[config.mk]
export PLATFORM = asap7
export DESIGN_NAME = move_sequencer_flat
export DESIGN_NICKNAME = d
export VERILOG_FILES = /design/src/rtl/move_sequencer_pkg.sv /design/src/rtl/move_sequencer_if.sv /design/src/rtl/move_fifo.sv /design/src/rtl/move_sequencer.sv /design/src/flat_wrapper.sv
export SDC_FILE = /design/constraint.sdc
export NUM_CORES = 1
export LEC_CHECK = 0
export BUFFER_PORTS_ARGS = -buffer_cell BUFx2_ASAP7_75t_R
export CAP_MARGIN = 20
export CELL_PAD_IN_SITES_DETAIL_PLACEMENT = 1
export CELL_PAD_IN_SITES_GLOBAL_PLACEMENT = 2
export CORE_AREA = 1.2 1.2 26.1 26.3
export CORNER = WC
export CTS_CLUSTER_DIAMETER = 25
export DETAILED_ROUTE_END_ITERATION = 16
export DIE_AREA = 0 0 27.3 27.5
export PLACE_DENSITY_LB_ADDON = 0.1
export SLEW_MARGIN = 20
export SYNTH_ARGS = -nofsm -noshare
export SYNTH_HDL_FRONTEND = slang
export SYNTH_SLANG_ARGS = --single-unit
[constraint.sdc]
# times in ps, capacitances in fF
create_clock -name clk -period 567 [get_ports clk]
set_clock_uncertainty 5 [all_clocks]
set_input_delay 28.35 -clock clk [delete_from_list [all_inputs] [get_ports clk]]
set_output_delay 28.35 -clock clk [all_outputs]
set_load 5 [all_outputs]
[src/rtl/move_sequencer_pkg.sv]
// Shared definitions for the move sequencer: move codes, FSM states and error bits.
package move_sequencer_pkg;

    typedef enum logic [3:0] {
        MOVE_R    = 4'd2,
        MOVE_RI   = 4'd3,
        MOVE_L    = 4'd4,
        MOVE_LI   = 4'd5,
        MOVE_U    = 4'd6,
        MOVE_UI   = 4'd7,
        MOVE_F    = 4'd8,
        MOVE_FI   = 4'd9,
        MOVE_B    = 4'd10,
        MOVE_BI   = 4'd11,
        MOVE_D    = 4'd12,
        MOVE_DI   = 4'd13,
        MOVE_NULL = 4'd15
    } move_code_t;

    typedef enum logic [2:0] {
        ST_IDLE,
        ST_FETCH,
        ST_START,
        ST_WAIT_BUSY,
        ST_WAIT_DONE,
        ST_SETTLE
    } state_t;

    localparam int ERR_OVERFLOW = 0;
    localparam int ERR_TIMEOUT  = 1;

    function automatic logic is_valid_move(input logic [3:0] code);
        return (code >= 4'(MOVE_R)) && (code <= 4'(MOVE_DI));
    endfunction

endpackage

[src/rtl/move_sequencer_if.sv]
// Bundle of the move sequencer's data, control and status signals.
interface move_sequencer_if #(
    parameter int DEPTH = 64
) ();
    localparam int AW = $clog2(DEPTH);

    logic [3:0]  move_in;
    logic        move_wr;
    logic        run;
    logic        abort;
    logic        move_done;
    logic [3:0]  next_move;
    logic        move_start;
    logic [AW:0] fifo_count;
    logic        fifo_full;
    logic        busy;
    logic        seq_done;
    logic [7:0]  moves_executed;
    logic [1:0]  error;

    modport slave (
        input  move_in, move_wr, run, abort, move_done,
        output next_move, move_start, fifo_count, fifo_full, busy, seq_done,
               moves_executed, error
    );

    modport master (
        output move_in, move_wr, run, abort, move_done,
        input  next_move, move_start, fifo_count, fifo_full, busy, seq_done,
               moves_executed, error
    );
endinterface

[src/rtl/move_fifo.sv]
// Synchronous FIFO with occupancy count, flush and a write-while-full overflow strobe.
module move_fifo #(
    parameter int DEPTH = 64,
    parameter int WIDTH = 4,
    localparam int AW   = $clog2(DEPTH)
) (
    input  logic             clk,
    input  logic             rst,
    input  logic             wr_en,
    input  logic [WIDTH-1:0] wr_data,
    input  logic             rd_en,
    input  logic             flush,
    output logic [WIDTH-1:0] rd_data,
    output logic [AW:0]      count,
    output logic             full,
    output logic             empty,
    output logic             overflow
);
    logic [WIDTH-1:0] mem [DEPTH];
    logic [AW-1:0]    wr_ptr_reg;
    logic [AW-1:0]    rd_ptr_reg;
    logic [AW:0]      count_reg;
    logic             do_wr;
    logic             do_rd;

    assign full     = (count_reg == (AW+1)'(DEPTH));
    assign empty    = (count_reg == '0);
    assign count    = count_reg;
    assign rd_data  = mem[rd_ptr_reg];
    // A flush wins over everything else in its cycle, including the write.
    assign do_wr    = wr_en && !full && !flush;
    assign do_rd    = rd_en && !empty && !flush;
    assign overflow = wr_en && full && !flush;

    always_ff @(posedge clk) begin
        if (do_wr) begin
            mem[wr_ptr_reg] <= wr_data;
        end
    end

    always_ff @(posedge clk or posedge rst) begin
        if (rst) begin
            wr_ptr_reg <= '0;
            rd_ptr_reg <= '0;
            count_reg  <= '0;
        end else if (flush) begin
            wr_ptr_reg <= '0;
            rd_ptr_reg <= '0;
            count_reg  <= '0;
        end else begin
            if (do_wr) wr_ptr_reg <= wr_ptr_reg + 1'b1;
            if (do_rd) rd_ptr_reg <= rd_ptr_reg + 1'b1;
            case ({do_wr, do_rd})
                2'b10:   count_reg <= count_reg + 1'b1;
                2'b01:   count_reg <= count_reg - 1'b1;
                default: count_reg <= count_reg;
            endcase
        end
    end
endmodule

[src/rtl/move_sequencer.sv]
// Buffers solver moves and issues them one at a time to the stepper stage with a settle pause.
module move_sequencer
    import move_sequencer_pkg::*;
#(
    parameter int DEPTH         = 64,
    parameter int SETTLE_CYCLES = 2_500_000,
    parameter int ACK_TIMEOUT   = 4096
) (
    input logic             clk,
    input logic             rst,
    move_sequencer_if.slave bus
);
    localparam int AW = $clog2(DEPTH);
    localparam int SW = $clog2(SETTLE_CYCLES + 1);
    localparam int TW = $clog2(ACK_TIMEOUT + 1);

    state_t        state_reg,      state_next;
    logic [3:0]    next_move_reg,  next_move_next;
    logic [7:0]    moves_reg,      moves_next;
    logic [1:0]    error_reg,      error_next;
    logic [SW-1:0] settle_reg,     settle_next;
    logic [TW-1:0] timeout_reg,    timeout_next;
    logic          abort_seen_reg, abort_seen_next;

    logic          fifo_rd;
    logic [3:0]    fifo_data;
    logic [AW:0]   fifo_count;
    logic          fifo_full;
    logic          fifo_empty;
    logic          fifo_overflow;
    logic          move_start;
    logic          seq_done;

    move_fifo #(.DEPTH(DEPTH), .WIDTH(4)) u_fifo (
        .clk      (clk),
        .rst      (rst),
        .wr_en    (bus.move_wr),
        .wr_data  (bus.move_in),
        .rd_en    (fifo_rd),
        .flush    (bus.abort),
        .rd_data  (fifo_data),
        .count    (fifo_count),
        .full     (fifo_full),
        .empty    (fifo_empty),
        .overflow (fifo_overflow)
    );

    always_ff @(posedge clk or posedge rst) begin
        if (rst) begin
            state_reg      <= ST_IDLE;
            next_move_reg  <= 4'(MOVE_NULL);
            moves_reg      <= '0;
            error_reg      <= '0;
            settle_reg     <= '0;
            timeout_reg    <= '0;
            abort_seen_reg <= 1'b0;
        end else begin
            state_reg      <= state_next;
            next_move_reg  <= next_move_next;
            moves_reg      <= moves_next;
            error_reg      <= error_next;
            settle_reg     <= settle_next;
            timeout_reg    <= timeout_next;
            abort_seen_reg <= abort_seen_next;
        end
    end

    always_comb begin
        state_next      = state_reg;
        next_move_next  = next_move_reg;
        moves_next      = moves_reg;
        error_next      = error_reg;
        settle_next     = settle_reg;
        timeout_next    = timeout_reg;
        abort_seen_next = abort_seen_reg | (bus.abort && (state_reg != ST_IDLE));
        fifo_rd         = 1'b0;
        move_start      = 1'b0;
        seq_done        = 1'b0;

        if (fifo_overflow) error_next[ERR_OVERFLOW] = 1'b1;

        case (state_reg)
            ST_IDLE: begin
                if (bus.run && !fifo_empty && !error_reg[ERR_TIMEOUT]) state_next = ST_FETCH;
            end
            ST_FETCH: begin
                if (bus.abort) begin
                    state_next = ST_IDLE;
                end else if (fifo_empty) begin
                    seq_done   = 1'b1;
                    state_next = ST_IDLE;
                end else begin
                    fifo_rd = 1'b1;
                    if (is_valid_move(fifo_data)) begin
                        next_move_next = fifo_data;
                        state_next     = ST_START;
                    end else if (fifo_count <= (AW+1)'(1)) begin
                        // Skipped the last entry: the sequence is exhausted.
                        seq_done   = 1'b1;
                        state_next = ST_IDLE;
                    end
                end
            end
            ST_START: begin
                move_start   = 1'b1;
                if (moves_reg != 8'hFF) moves_next = moves_reg + 8'd1;
                timeout_next = '0;
                state_next   = ST_WAIT_BUSY;
            end
            ST_WAIT_BUSY: begin
                if (!bus.move_done) begin
                    state_next = ST_WAIT_DONE;
                end else if (timeout_reg == TW'(ACK_TIMEOUT - 1)) begin
                    error_next[ERR_TIMEOUT] = 1'b1;
                    state_next              = ST_IDLE;
                end else begin
                    timeout_next = timeout_reg + 1'b1;
                end
            end
            ST_WAIT_DONE: begin
                if (bus.move_done) begin
                    settle_next = SW'(SETTLE_CYCLES - 1);
                    state_next  = ST_SETTLE;
                end
            end
            ST_SETTLE: begin
                if (settle_reg == '0) begin
                    if (abort_seen_reg || bus.abort || !bus.run) state_next = ST_IDLE;
                    else                                         state_next = ST_FETCH;
                end else begin
                    settle_next = settle_reg - 1'b1;
                end
            end
            default: state_next = ST_IDLE;
        endcase

        if (state_next == ST_IDLE) abort_seen_next = 1'b0;
    end

    assign bus.next_move      = next_move_reg;
    assign bus.move_start     = move_start;
    assign bus.fifo_count     = fifo_count;
    assign bus.fifo_full      = fifo_full;
    assign bus.busy           = (state_reg != ST_IDLE);
    assign bus.seq_done       = seq_done;
    assign bus.moves_executed = moves_reg;
    assign bus.error          = error_reg;
endmodule

[src/flat_wrapper.sv]
// flat-port wrapper written by rule: the top's interface ports become plain ports
module move_sequencer_flat import move_sequencer_pkg::*;
#(
    parameter int DEPTH         = 64,
    parameter int SETTLE_CYCLES = 2_500_000,
    parameter int ACK_TIMEOUT   = 4096
)
  (clk, rst, bus_move_in, bus_move_wr, bus_run, bus_abort, bus_move_done, bus_next_move, bus_move_start, bus_fifo_count, bus_fifo_full, bus_busy, bus_seq_done, bus_moves_executed, bus_error);
  move_sequencer_if #(.DEPTH(DEPTH)) bus_i ();
  input logic clk;
  input logic rst;
  input wire logic [$bits(bus_i.move_in)-1:0] bus_move_in;
  input wire logic [$bits(bus_i.move_wr)-1:0] bus_move_wr;
  input wire logic [$bits(bus_i.run)-1:0] bus_run;
  input wire logic [$bits(bus_i.abort)-1:0] bus_abort;
  input wire logic [$bits(bus_i.move_done)-1:0] bus_move_done;
  output wire logic [$bits(bus_i.next_move)-1:0] bus_next_move;
  output wire logic [$bits(bus_i.move_start)-1:0] bus_move_start;
  output wire logic [$bits(bus_i.fifo_count)-1:0] bus_fifo_count;
  output wire logic [$bits(bus_i.fifo_full)-1:0] bus_fifo_full;
  output wire logic [$bits(bus_i.busy)-1:0] bus_busy;
  output wire logic [$bits(bus_i.seq_done)-1:0] bus_seq_done;
  output wire logic [$bits(bus_i.moves_executed)-1:0] bus_moves_executed;
  output wire logic [$bits(bus_i.error)-1:0] bus_error;
  assign bus_i.move_in = bus_move_in;
  assign bus_i.move_wr = bus_move_wr;
  assign bus_i.run = bus_run;
  assign bus_i.abort = bus_abort;
  assign bus_i.move_done = bus_move_done;
  assign bus_next_move = bus_i.next_move;
  assign bus_move_start = bus_i.move_start;
  assign bus_fifo_count = bus_i.fifo_count;
  assign bus_fifo_full = bus_i.fifo_full;
  assign bus_busy = bus_i.busy;
  assign bus_seq_done = bus_i.seq_done;
  assign bus_moves_executed = bus_i.moves_executed;
  assign bus_error = bus_i.error;
  move_sequencer #(.DEPTH(DEPTH), .SETTLE_CYCLES(SETTLE_CYCLES), .ACK_TIMEOUT(ACK_TIMEOUT)) u_core (.clk(clk), .rst(rst), .bus(bus_i));
endmodule
# Word level (Yosys, flattened, before mapping)
# Memory sizes are Yosys's and may differ from the RTL's.
# Index checks and enable logic that the tools add are counted.
# word_totals
register_bits	72
latchBits	0
ramBits	256
rom_bits	0
input_bits	10
output_inout_bits	25
elab_cells	106
n_memories	1
# memory_table
memory	words	word_bits	read_ports	rd_clocked_by_memory_dff	write_ports	line_no	text
u_core.u_fifo.mem	64	4	1	0	1	move_fifo.sv:19	logic [WIDTH-1:0] mem [DEPTH];
# classes
addsub	7
mul	0
div_mod_pow	0
n_lt_le_gt_ge	3
eq_ne	14
shift	0
n_mux	35
bitwise	3
n_reduce_logical	32
# ops
op	n
22-bit two-way mux	2
22-bit case mux with 2 select lines	1
3-bit two-way mux	9
13-bit two-way mux	2
13-bit case mux with 2 select lines	1
6-bit two-way mux	4
22-bit zero test	1
22-bit by 1-bit subtractor with 22-bit output (second input constant)	1
3-bit case mux with 6 select lines	1
7-bit case mux with 2 select lines	1
13-bit by 1-bit adder with 13-bit output (second input constant)	1
13-bit by 12-bit equality test with 1-bit output (second input constant)	1
1-bit two-way mux	13
6-bit by 1-bit adder with 6-bit output (second input constant)	2
1-bit logical AND	10
3-bit AND reduction	3
8-bit by 1-bit adder with 8-bit output (second input constant)	1
2-bit inequality test (second input constant)	4
8-bit inequality test (second input constant)	1
2-bit nonzero test	4
7-bit by 1-bit adder with 7-bit output (second input constant)	1
7-bit equality test (second input constant)	1
7-bit by 1-bit less-or-equal comparator with 1-bit output (second input constant)	1
7-bit zero test	1
other kinds (17)	27

# Depth between registers and ports, before layout
# Gate-level depths: netlist of the first run.
# logic_depth
word_depth	9
mapped_depth	12
ltp_nobuf	9

# Hierarchy
# Synthesis of the first run repeated with hierarchy kept, for this count alone.
# unflattened
hier_cells	1744
area_unflattened_um2	235.132
# modules_own_cells
mod	instances	cells_per_inst	area_per_inst_um2	seq_area_each_um2
move_fifo	1	1445	192.033	81.852
move_sequencer	1	299	43.098	20.091

# Worst setup path before layout of the first run
# Ideal clock, no wire load.
# synth_path
path_type	register to output
start	reg u_core.u_fifo.rd_ptr_reg[2]
end	out bus_seq_done
arrival_time_ps	585.7
required_ps	533.6
path_slack_ps	-52.0
stages_incl_launch_ff	11
n_path_buf	2
cell_sequence	DFFASRHQNx1 AND2x4 BUFx2 AO33x2 OR4x1 AO33x2 AO21x1 AND3x1 AO21x1 OA211x2 BUFx6f
# synth_between
elab_chain_len	7
word_cells_on_any_way	8
cone_classes	order compare: 2; mux: 4; reduce/logical: 1; memory: 1
# synth_rtl
element	line_no	text
start: declaration	move_fifo.sv:21	logic [AW-1:0] rd_ptr_reg;
start signal: assignment	move_fifo.sv:52	if (do_rd) rd_ptr_reg <= rd_ptr_reg + 1'b1;
memory read 64 x 4 bit (*)	n/a	
4-bit by 2-bit >= comparator with 1-bit output / 4-bit less-or-equal comparator (equally long branches)	move_sequencer_pkg.sv:33	return (code >= 4'(MOVE_R)) && (code <= 4'(MOVE_DI));
1-bit logical AND (*)	move_sequencer_pkg.sv:33	
1-bit two-way mux (*)	move_sequencer.sv:94	if (is_valid_move(fifo_data)) begin
1-bit two-way mux (*)	move_sequencer.sv:89	end else if (fifo_empty) begin
1-bit two-way mux (*)	move_sequencer.sv:87	if (bus.abort) begin
1-bit two-way mux (*)	move_sequencer.sv:82	case (state_reg)
end: declaration	flat_wrapper.sv:22	output wire logic [$bits(bus_i.seq_done)-1:0] bus_seq_done;
# Every way passes the cells marked *; elsewhere a longest branch is shown, timed or not.

# Worst setup path after layout of the first run
# layout_path
start	reg u_core.u_fifo.rd_ptr_reg[0]
end	out bus_seq_done
# The elaborated chain is that of the path after synthesis.

==> impl_metrics.env, run 1 <==
export IMPL_portBuffers=34
export IMPL_multi_input_area_um2=118
export IMPL_vias_per_cell=7.61
export IMPL_regArea_um2=102
export IMPL_numCtsBuffers=22
export IMPL_fin_crit_sh=1.41
export IMPL_period_minus_slack_ps=801
export IMPL_rsz0062_at_grt="true"
export IMPL_cts_tree="built"
export IMPL_cp_required_ps=534
export IMPL_fin_nets=1981
export IMPL_finalHoldViolCount=0
export IMPL_worstSetupStartpointType="flip-flop"
export IMPL_layout_commonest_cell="AO21x1"
export IMPL_final_area_um2=263
export IMPL_path_cells="BUFx6f -> BUFx12f -> NAND2x1 -> OA211x2 -> OR5x1 -> AO32x1 -> AO21x2 -> AND3x1 -> AO21x1 -> OA211x2 -> BUFx6f"
export IMPL_maxSlewHeadroom=0.336
export IMPL_synth_seq_area_share=0.436
export IMPL_hp_class="input port to flip-flop"
export IMPL_power_density_nw_per_um2=5080
export IMPL_synthFlopType="DFFHQNx1"
export IMPL_dp_hpwl_um=4030
export IMPL_fillers=3717
export IMPL_slew_violations=0
export IMPL_ant_nets=0
export IMPL_grt_pass1_vias=15000
export IMPL_gp_congestion=0.570
export IMPL_path_delay_family="compound AO/OA/AOI/OAI gates"
export IMPL_drive_above_1_share=0.300
export IMPL_die_area_um2=751
export IMPL_cts_path_max_buffers=3
export IMPL_yosysWarnings=1
export IMPL_io_pins=35
export IMPL_areaGrowthSynthToFinish_pct=12.6
export IMPL_vdd_drop_max_v=0.00207
export IMPL_cp_end_kind="primary output"
export IMPL_max_freq_ghz=1.25
export IMPL_remaining_drc_errors=0
export IMPL_worst_hold_slack_ps=3.20
export IMPL_ys_seq_elements=328
export IMPL_cpMaxStageDelayCell="DFFASRHQNx1"
export IMPL_clk_pin_slew_ps=23
export IMPL_yosysTopAreaCellShare=0.320
export IMPL_cp_arrival_ps=768
export IMPL_setup_viol_count_final=8
export IMPL_grt_max_degree=49
export IMPL_rows=92
export IMPL_grt_usage=0.0934
export IMPL_core_area_um2=617
export IMPL_antennaDiodeCount=0
export IMPL_netlist_instances=1785
export IMPL_fp_dieW_um=27.3
export IMPL_firstDrtPassIters=4
export IMPL_die_y_um=27.5
export IMPL_synth_cell_types=46
export IMPL_totalWireLength_um=5960
export IMPL_syn_area_per_cell_um2=0.131
export IMPL_path_buf_inv=3
export IMPL_grt_pass1_wl_um=8850
export IMPL_synth_async_reset_ratio=0.220
export IMPL_place_area_um2=247
export IMPL_p_leak_uw=3.55
export IMPL_worst_pin_slew_ps=213
export IMPL_grt_overflow_total=0
export IMPL_clock_latency_ps=133
export IMPL_worst_setup_path_type="flip-flop to primary output"
export IMPL_path_max_fanout=43
export IMPL_synth_top_area_cell="DFFHQNx1"
export IMPL_wire_per_inst_um=2.75
export IMPL_clock_sinks=328
export IMPL_slowest_delay_ps=101
export IMPL_status="finished, violations left"
export IMPL_largest_register_ffs=256
export IMPL_cap_violations=0
export IMPL_syn_cell_area_um2=234
export IMPL_layout_common_cells="272 x AO21x1, 256 x DFFHQNx1, 201 x NOR2x1, 191 x NAND2x1, 135 x BUFx2"
export IMPL_start_util=0.379
export IMPL_netlist_top_cells_area="DFFHQNx1 32%, DFFASRHQNx1 12%, AO21x1 10%"
export IMPL_violations="setup timing"
export IMPL_root_buffer="BUFx8"
export IMPL_htreeDepth=1
export IMPL_vias=16500
export IMPL_tns_ps=-1010
export IMPL_setup_ws_ps=-234
export IMPL_drt_initial_drc_count=313
routing by layer:
metal  routed length (µm)  track usage  up-vias
M7                      0            0        -
M6                      0            0        0
M5                     75      0.00933        0
M4                    254       0.0117       61
M3                   2980        0.195      469
M2                   2660        0.236     9662
M1                      -            -     6323
tightest hold or removal path, cell delays in order:
cell    delay (ps)
BUFx2           23
BUFx3           59
AO21x1          48
per-stage QoR:
| stage | setup WS [ps] | util | power (µW) | instances |
|---|---|---|---|---|
| after floorplan | -48.6 | - | 835 | 1856 |
| after global placement | -114 | 0.399 | 888 | 2071 |
| after detailed placement | -116 | 0.400 | 890 | 2073 |
| after CTS | -232 | 0.420 | 1340 | 2146 |
| after global routing | -254 | 0.426 | 1380 | 2170 |
| final | -234 | 0.426 | 1340 | 2170 |
area by class of cell:
cell class	count	area share
timing repair inverter	1	0.000333
sequential	328	0.388
tie	72	0.0120
tap	184	0.0204
clock inverter	5	0.00227
clock buffer	34	0.0320
multi-input combinational	1218	0.448
inverter	127	0.0219
timing repair buffer	201	0.0757
what timing repair did:
| item | 4_1_cts | 5_1_grt |
|---|---|---|
| gates cloned | 4 | 1 |
| endpoints found under the setup margin | 11 | 50 |
| hold buffers | 20 | 3 |
| setup buffers | 10 | 16 |
| resized for setup | 24 | 20 |
| pin swaps | 10 | 7 |
| hold endpoints to repair | 161 | 33 |
power by group:
part / switching (µW) / internal, µW
Clock: 198 / 242
Sequential: 33.5 / 574
Combinational: 145 / 139
cells in the mapped netlist, types with 6 or more instances:
| master | n |
|---|---|
| BUFx3 | 15 |
| AND3x1 | 54 |
| OR4x1 | 15 |
| AOI21x1 | 26 |
| OA21x2 | 82 |
| NOR2x1 | 201 |
| INVx1 | 124 |
| OR2x2 | 29 |
| AND4x1 | 13 |
| BUFx2 | 87 |
| DFFASRHQNx1 | 72 |
| AO33x2 | 15 |
| OR5x1 | 12 |
| AO32x1 | 7 |
| BUFx6f | 8 |
| OR3x1 | 34 |
| AO21x1 | 273 |
| AND2x2 | 92 |
| AND5x1 | 6 |
| XNOR2x2 | 12 |
| DFFHQNx1 | 256 |
| NAND2x1 | 201 |
| OAI21x1 | 27 |
| OA211x2 | 79 |
cell families (layout without fill, tap and decap cells):
logic type | after synthesis | after routing | share of synthesized area
other | 1 | 72 | 0.000187
and+or+nand+nor | 672 | 672 | 0.259
AOI/OAI and AO/OA | 529 | 529 | 0.230
buffers and inverters | 238 | 368 | 0.0624
xor gates and xnor gates | 17 | 17 | 0.0117
DFF | 328 | 328 | 0.436
path summary, 6_finish.rpt:
path                            cells past startpoint                         from  slack, ps                        to
min in group asynchronous                           6                          rst          8     u_core.settle_reg[20]
worst max-delay path                               11  u_core.u_fifo.rd_ptr_reg[0]       -234              bus_seq_done
worst max register to register                     11  u_core.u_fifo.rd_ptr_reg[0]       -128     u_core.abort_seen_reg
max in group asynchronous                           7                          rst        462   u_core.bus.next_move[0]
worst min-delay path                                3               bus_move_in[1]          3  u_core.u_fifo.mem[34][1]
worst min register to register                      1     u_core.u_fifo.mem[19][0]         71  u_core.u_fifo.mem[19][0]
No activity file was read; power rests on OpenSTA's default activity.
==> run 2: changes to the inputs <==
Settings changed: CORE_AREA 1.2 1.2 26.1 26.3 to 1.2 1.2 25.8 26, CTS_BUF_LIST set to BUFx8_ASAP7_75t_R, DIE_AREA 0 0 27.3 27.5 to 0 0 27 27.2.
==> impl_metrics.env, run 2 (same netlist as run 1, synthesis figures left out) <==
export IMPL_worst_pin_slew_ps=230
export IMPL_path_cells="BUFx2 -> BUFx12f -> BUFx4f -> NAND2x1 -> AO33x2 -> OR4x1 -> AO33x2 -> AO21x1 -> AND3x1 -> AO21x1 -> OA211x2 -> BUFx6f"
export IMPL_cpMaxStageDelayCell="DFFASRHQNx1"
export IMPL_areaGrowthSynthToFinish_pct=12.0
export IMPL_power_share_clock=0.334
export IMPL_max_freq_ghz=1.28
export IMPL_layout_common_cells="272 x AO21x1, 256 x DFFHQNx1, 201 x NOR2x1, 195 x NAND2x1, 138 x INVx1"
export IMPL_rr_startpoint="u_core.u_fifo.rd_ptr_reg[1]"
export IMPL_cap_violations=0
export IMPL_rsz0062_at_grt="true"
export IMPL_grt_usage=0.0969
export IMPL_violations="setup timing"
export IMPL_setup_ws_ps=-217
export IMPL_holdPathStages=3
export IMPL_power_frac_comb=0.213
export IMPL_cp_required_ps=534
export IMPL_cts_path_max_buffers=3
export IMPL_r2r_worst_path_cells=11
export IMPL_remaining_drc_errors=0
export IMPL_dp_hpwl_um=3970
export IMPL_worst_setup_path_type="flip-flop to primary output"
export IMPL_vias_per_cell=7.59
export IMPL_finalPower_uw=1340
export IMPL_slew_violations=0
export IMPL_r2r_end="u_core.bus.next_move[0]"
export IMPL_power_density_nw_per_um2=5140
export IMPL_grt_overflow_total=0
export IMPL_fin_crit_sh=1.38
export IMPL_place_area_um2=246
export IMPL_portBuffers=34
export IMPL_firstDrtPassIters=4
export IMPL_slowest_delay_ps=93
export IMPL_largest_register_ffs=256
export IMPL_finalHoldViolCount=0
export IMPL_io_pins=35
export IMPL_worstSetupStartpointType="flip-flop"
export IMPL_path_max_fanout=14
export IMPL_clock_sinks=328
export IMPL_vdd_drop_max_v=0.00131
export IMPL_fin_nets=1980
export IMPL_core_area_um2=602
export IMPL_fp_dieW_um=27
export IMPL_die_area_um2=734
export IMPL_rows=91
export IMPL_status="finished, violations left"
export IMPL_totalWireLength_um=5980
export IMPL_final_area_um2=261
export IMPL_start_util=0.388
export IMPL_cp_arrival_ps=750
export IMPL_grt_pass1_vias=15100
export IMPL_hp_start="bus_move_in[0]"
export IMPL_clk_pin_slew_ps=23
export IMPL_net_switching_power_uw=383
export IMPL_final_util=0.434
export IMPL_period_minus_slack_ps=784
export IMPL_path_buf_inv=4
export IMPL_setup_viol_count_final=8
export IMPL_vias=16600
export IMPL_hp_class="input port to flip-flop"
export IMPL_ant_nets=0
export IMPL_grt_max_degree=47
export IMPL_p_seq_frac=0.453
export IMPL_r2r_slack_ps=-107
export IMPL_worst_hold_slack_ps=9.39
export IMPL_antennaDiodeCount=0
export IMPL_cts_tree="built"
export IMPL_p_int_uw=959
export IMPL_maxSlewHeadroom=0.282
export IMPL_drt_initial_drc_count=368
export IMPL_htreeDepth=2
export IMPL_path_delay_family="compound AO/OA/AOI/OAI gates"
export IMPL_die_y_um=27.2
export IMPL_numCtsBuffers=44
export IMPL_fillers=3713
export IMPL_drive_above_1_share=0.297
export IMPL_clock_latency_ps=124
export IMPL_cp_end_kind="primary output"
export IMPL_layout_commonest_cell="AO21x1"
export IMPL_gp_congestion=0.572
export IMPL_worstHoldEndpoint="u_core.u_fifo.mem[33][0]"
export IMPL_switching_share=0.285
export IMPL_grt_pass1_wl_um=8910
export IMPL_place_inst=2070
export IMPL_startpoint="u_core.u_fifo.rd_ptr_reg[0]"
export IMPL_wire_per_inst_um=2.74
export IMPL_final_cell_count_no_fill=2185
export IMPL_p_leak_uw=3.50
export IMPL_root_buffer="BUFx8"
==> run 2: cell types whose count changed in the layout (fill, tap and decap cells not counted), moves of 3 or more <==
cell	delta
AND2x4	-3
BUFx10	-4
BUFx12f	-3
BUFx16f	-19
BUFx2	-22
BUFx6f	-5
BUFx8	+47
INVx1	+15
INVx2	+8
NAND2x1	+4
NAND2x2	-4
==> run 2: worst max path at each step <==
stage / to / cells after the start
after floorplan: bus_seq_done / 11
after global placement: bus_seq_done / 12
after detailed placement: bus_seq_done / 12
after CTS: bus_seq_done / 12
after global routing: bus_seq_done / 12
final: bus_seq_done / 12
==> run 2: metal layers <==
metal	routed length, µm	GRT usage	vias to the layer above
M7	0	0	-
M6	0	0	0
M5	127	0.0193	2
M4	287	0.0143	103
M3	2960	0.201	612
M2	2600	0.236	9534
M1	-	-	6339
==> run 2: cell type report <==
type / instances / area [µm²] / share of cell area
Clock buffer: 51 / 8.92 / 0.0341
Clock inverter: 28 / 1.47 / 0.00563
Inverter: 127 / 5.76 / 0.0220
Multi-Input combinational cell: 1218 / 117 / 0.449
Sequential cell: 328 / 102 / 0.390
Tap cell: 182 / 5.31 / 0.0203
Tie cell: 72 / 3.15 / 0.0120
Timing Repair Buffer: 178 / 17.3 / 0.0663
Timing Repair inverter: 1 / 0.146 / 0.000558
==> run 2: stage by stage <==
stage	setup TNS (ps)	setup slack, ps
finish	-888	-217
global route	-1004	-239
CTS	-859	-222
detailed placement	-551	-97.6
global placement	-563	-98.7
floorplan	-217	-48.6
==> run 2: repair_timing <==
action                                  4_1_cts  5_1_grt
endpoints found under the setup margin        8       28
hold endpoints to repair                    137        0
pin swaps                                     5        6
cloned                                        4        0
gates resized for setup                      42        9
hold buffers                                 13        0
setup buffers                                 9       10
==> run 2: power by group through the flow <==
stage | clock network (µW) | logic, µW | registers (µW)
final | 450 | 286 | 609
after global routing | 478 | 301 | 612
after CTS | 457 | 282 | 609
after detailed placement | 0 | 267 | 624
after global placement | 0 | 265 | 625
after floorplan | 0 | 214 | 622
==> run 2: worst reg2reg max path, delay by kind of cell, from the launching register on <==
family | cells | stage delay, ps
AOI/OAI and AO/OA | 5 | 239
DFF | 1 | 102
and+or+nand+nor | 3 | 175
buffers and inverters | 3 | 118
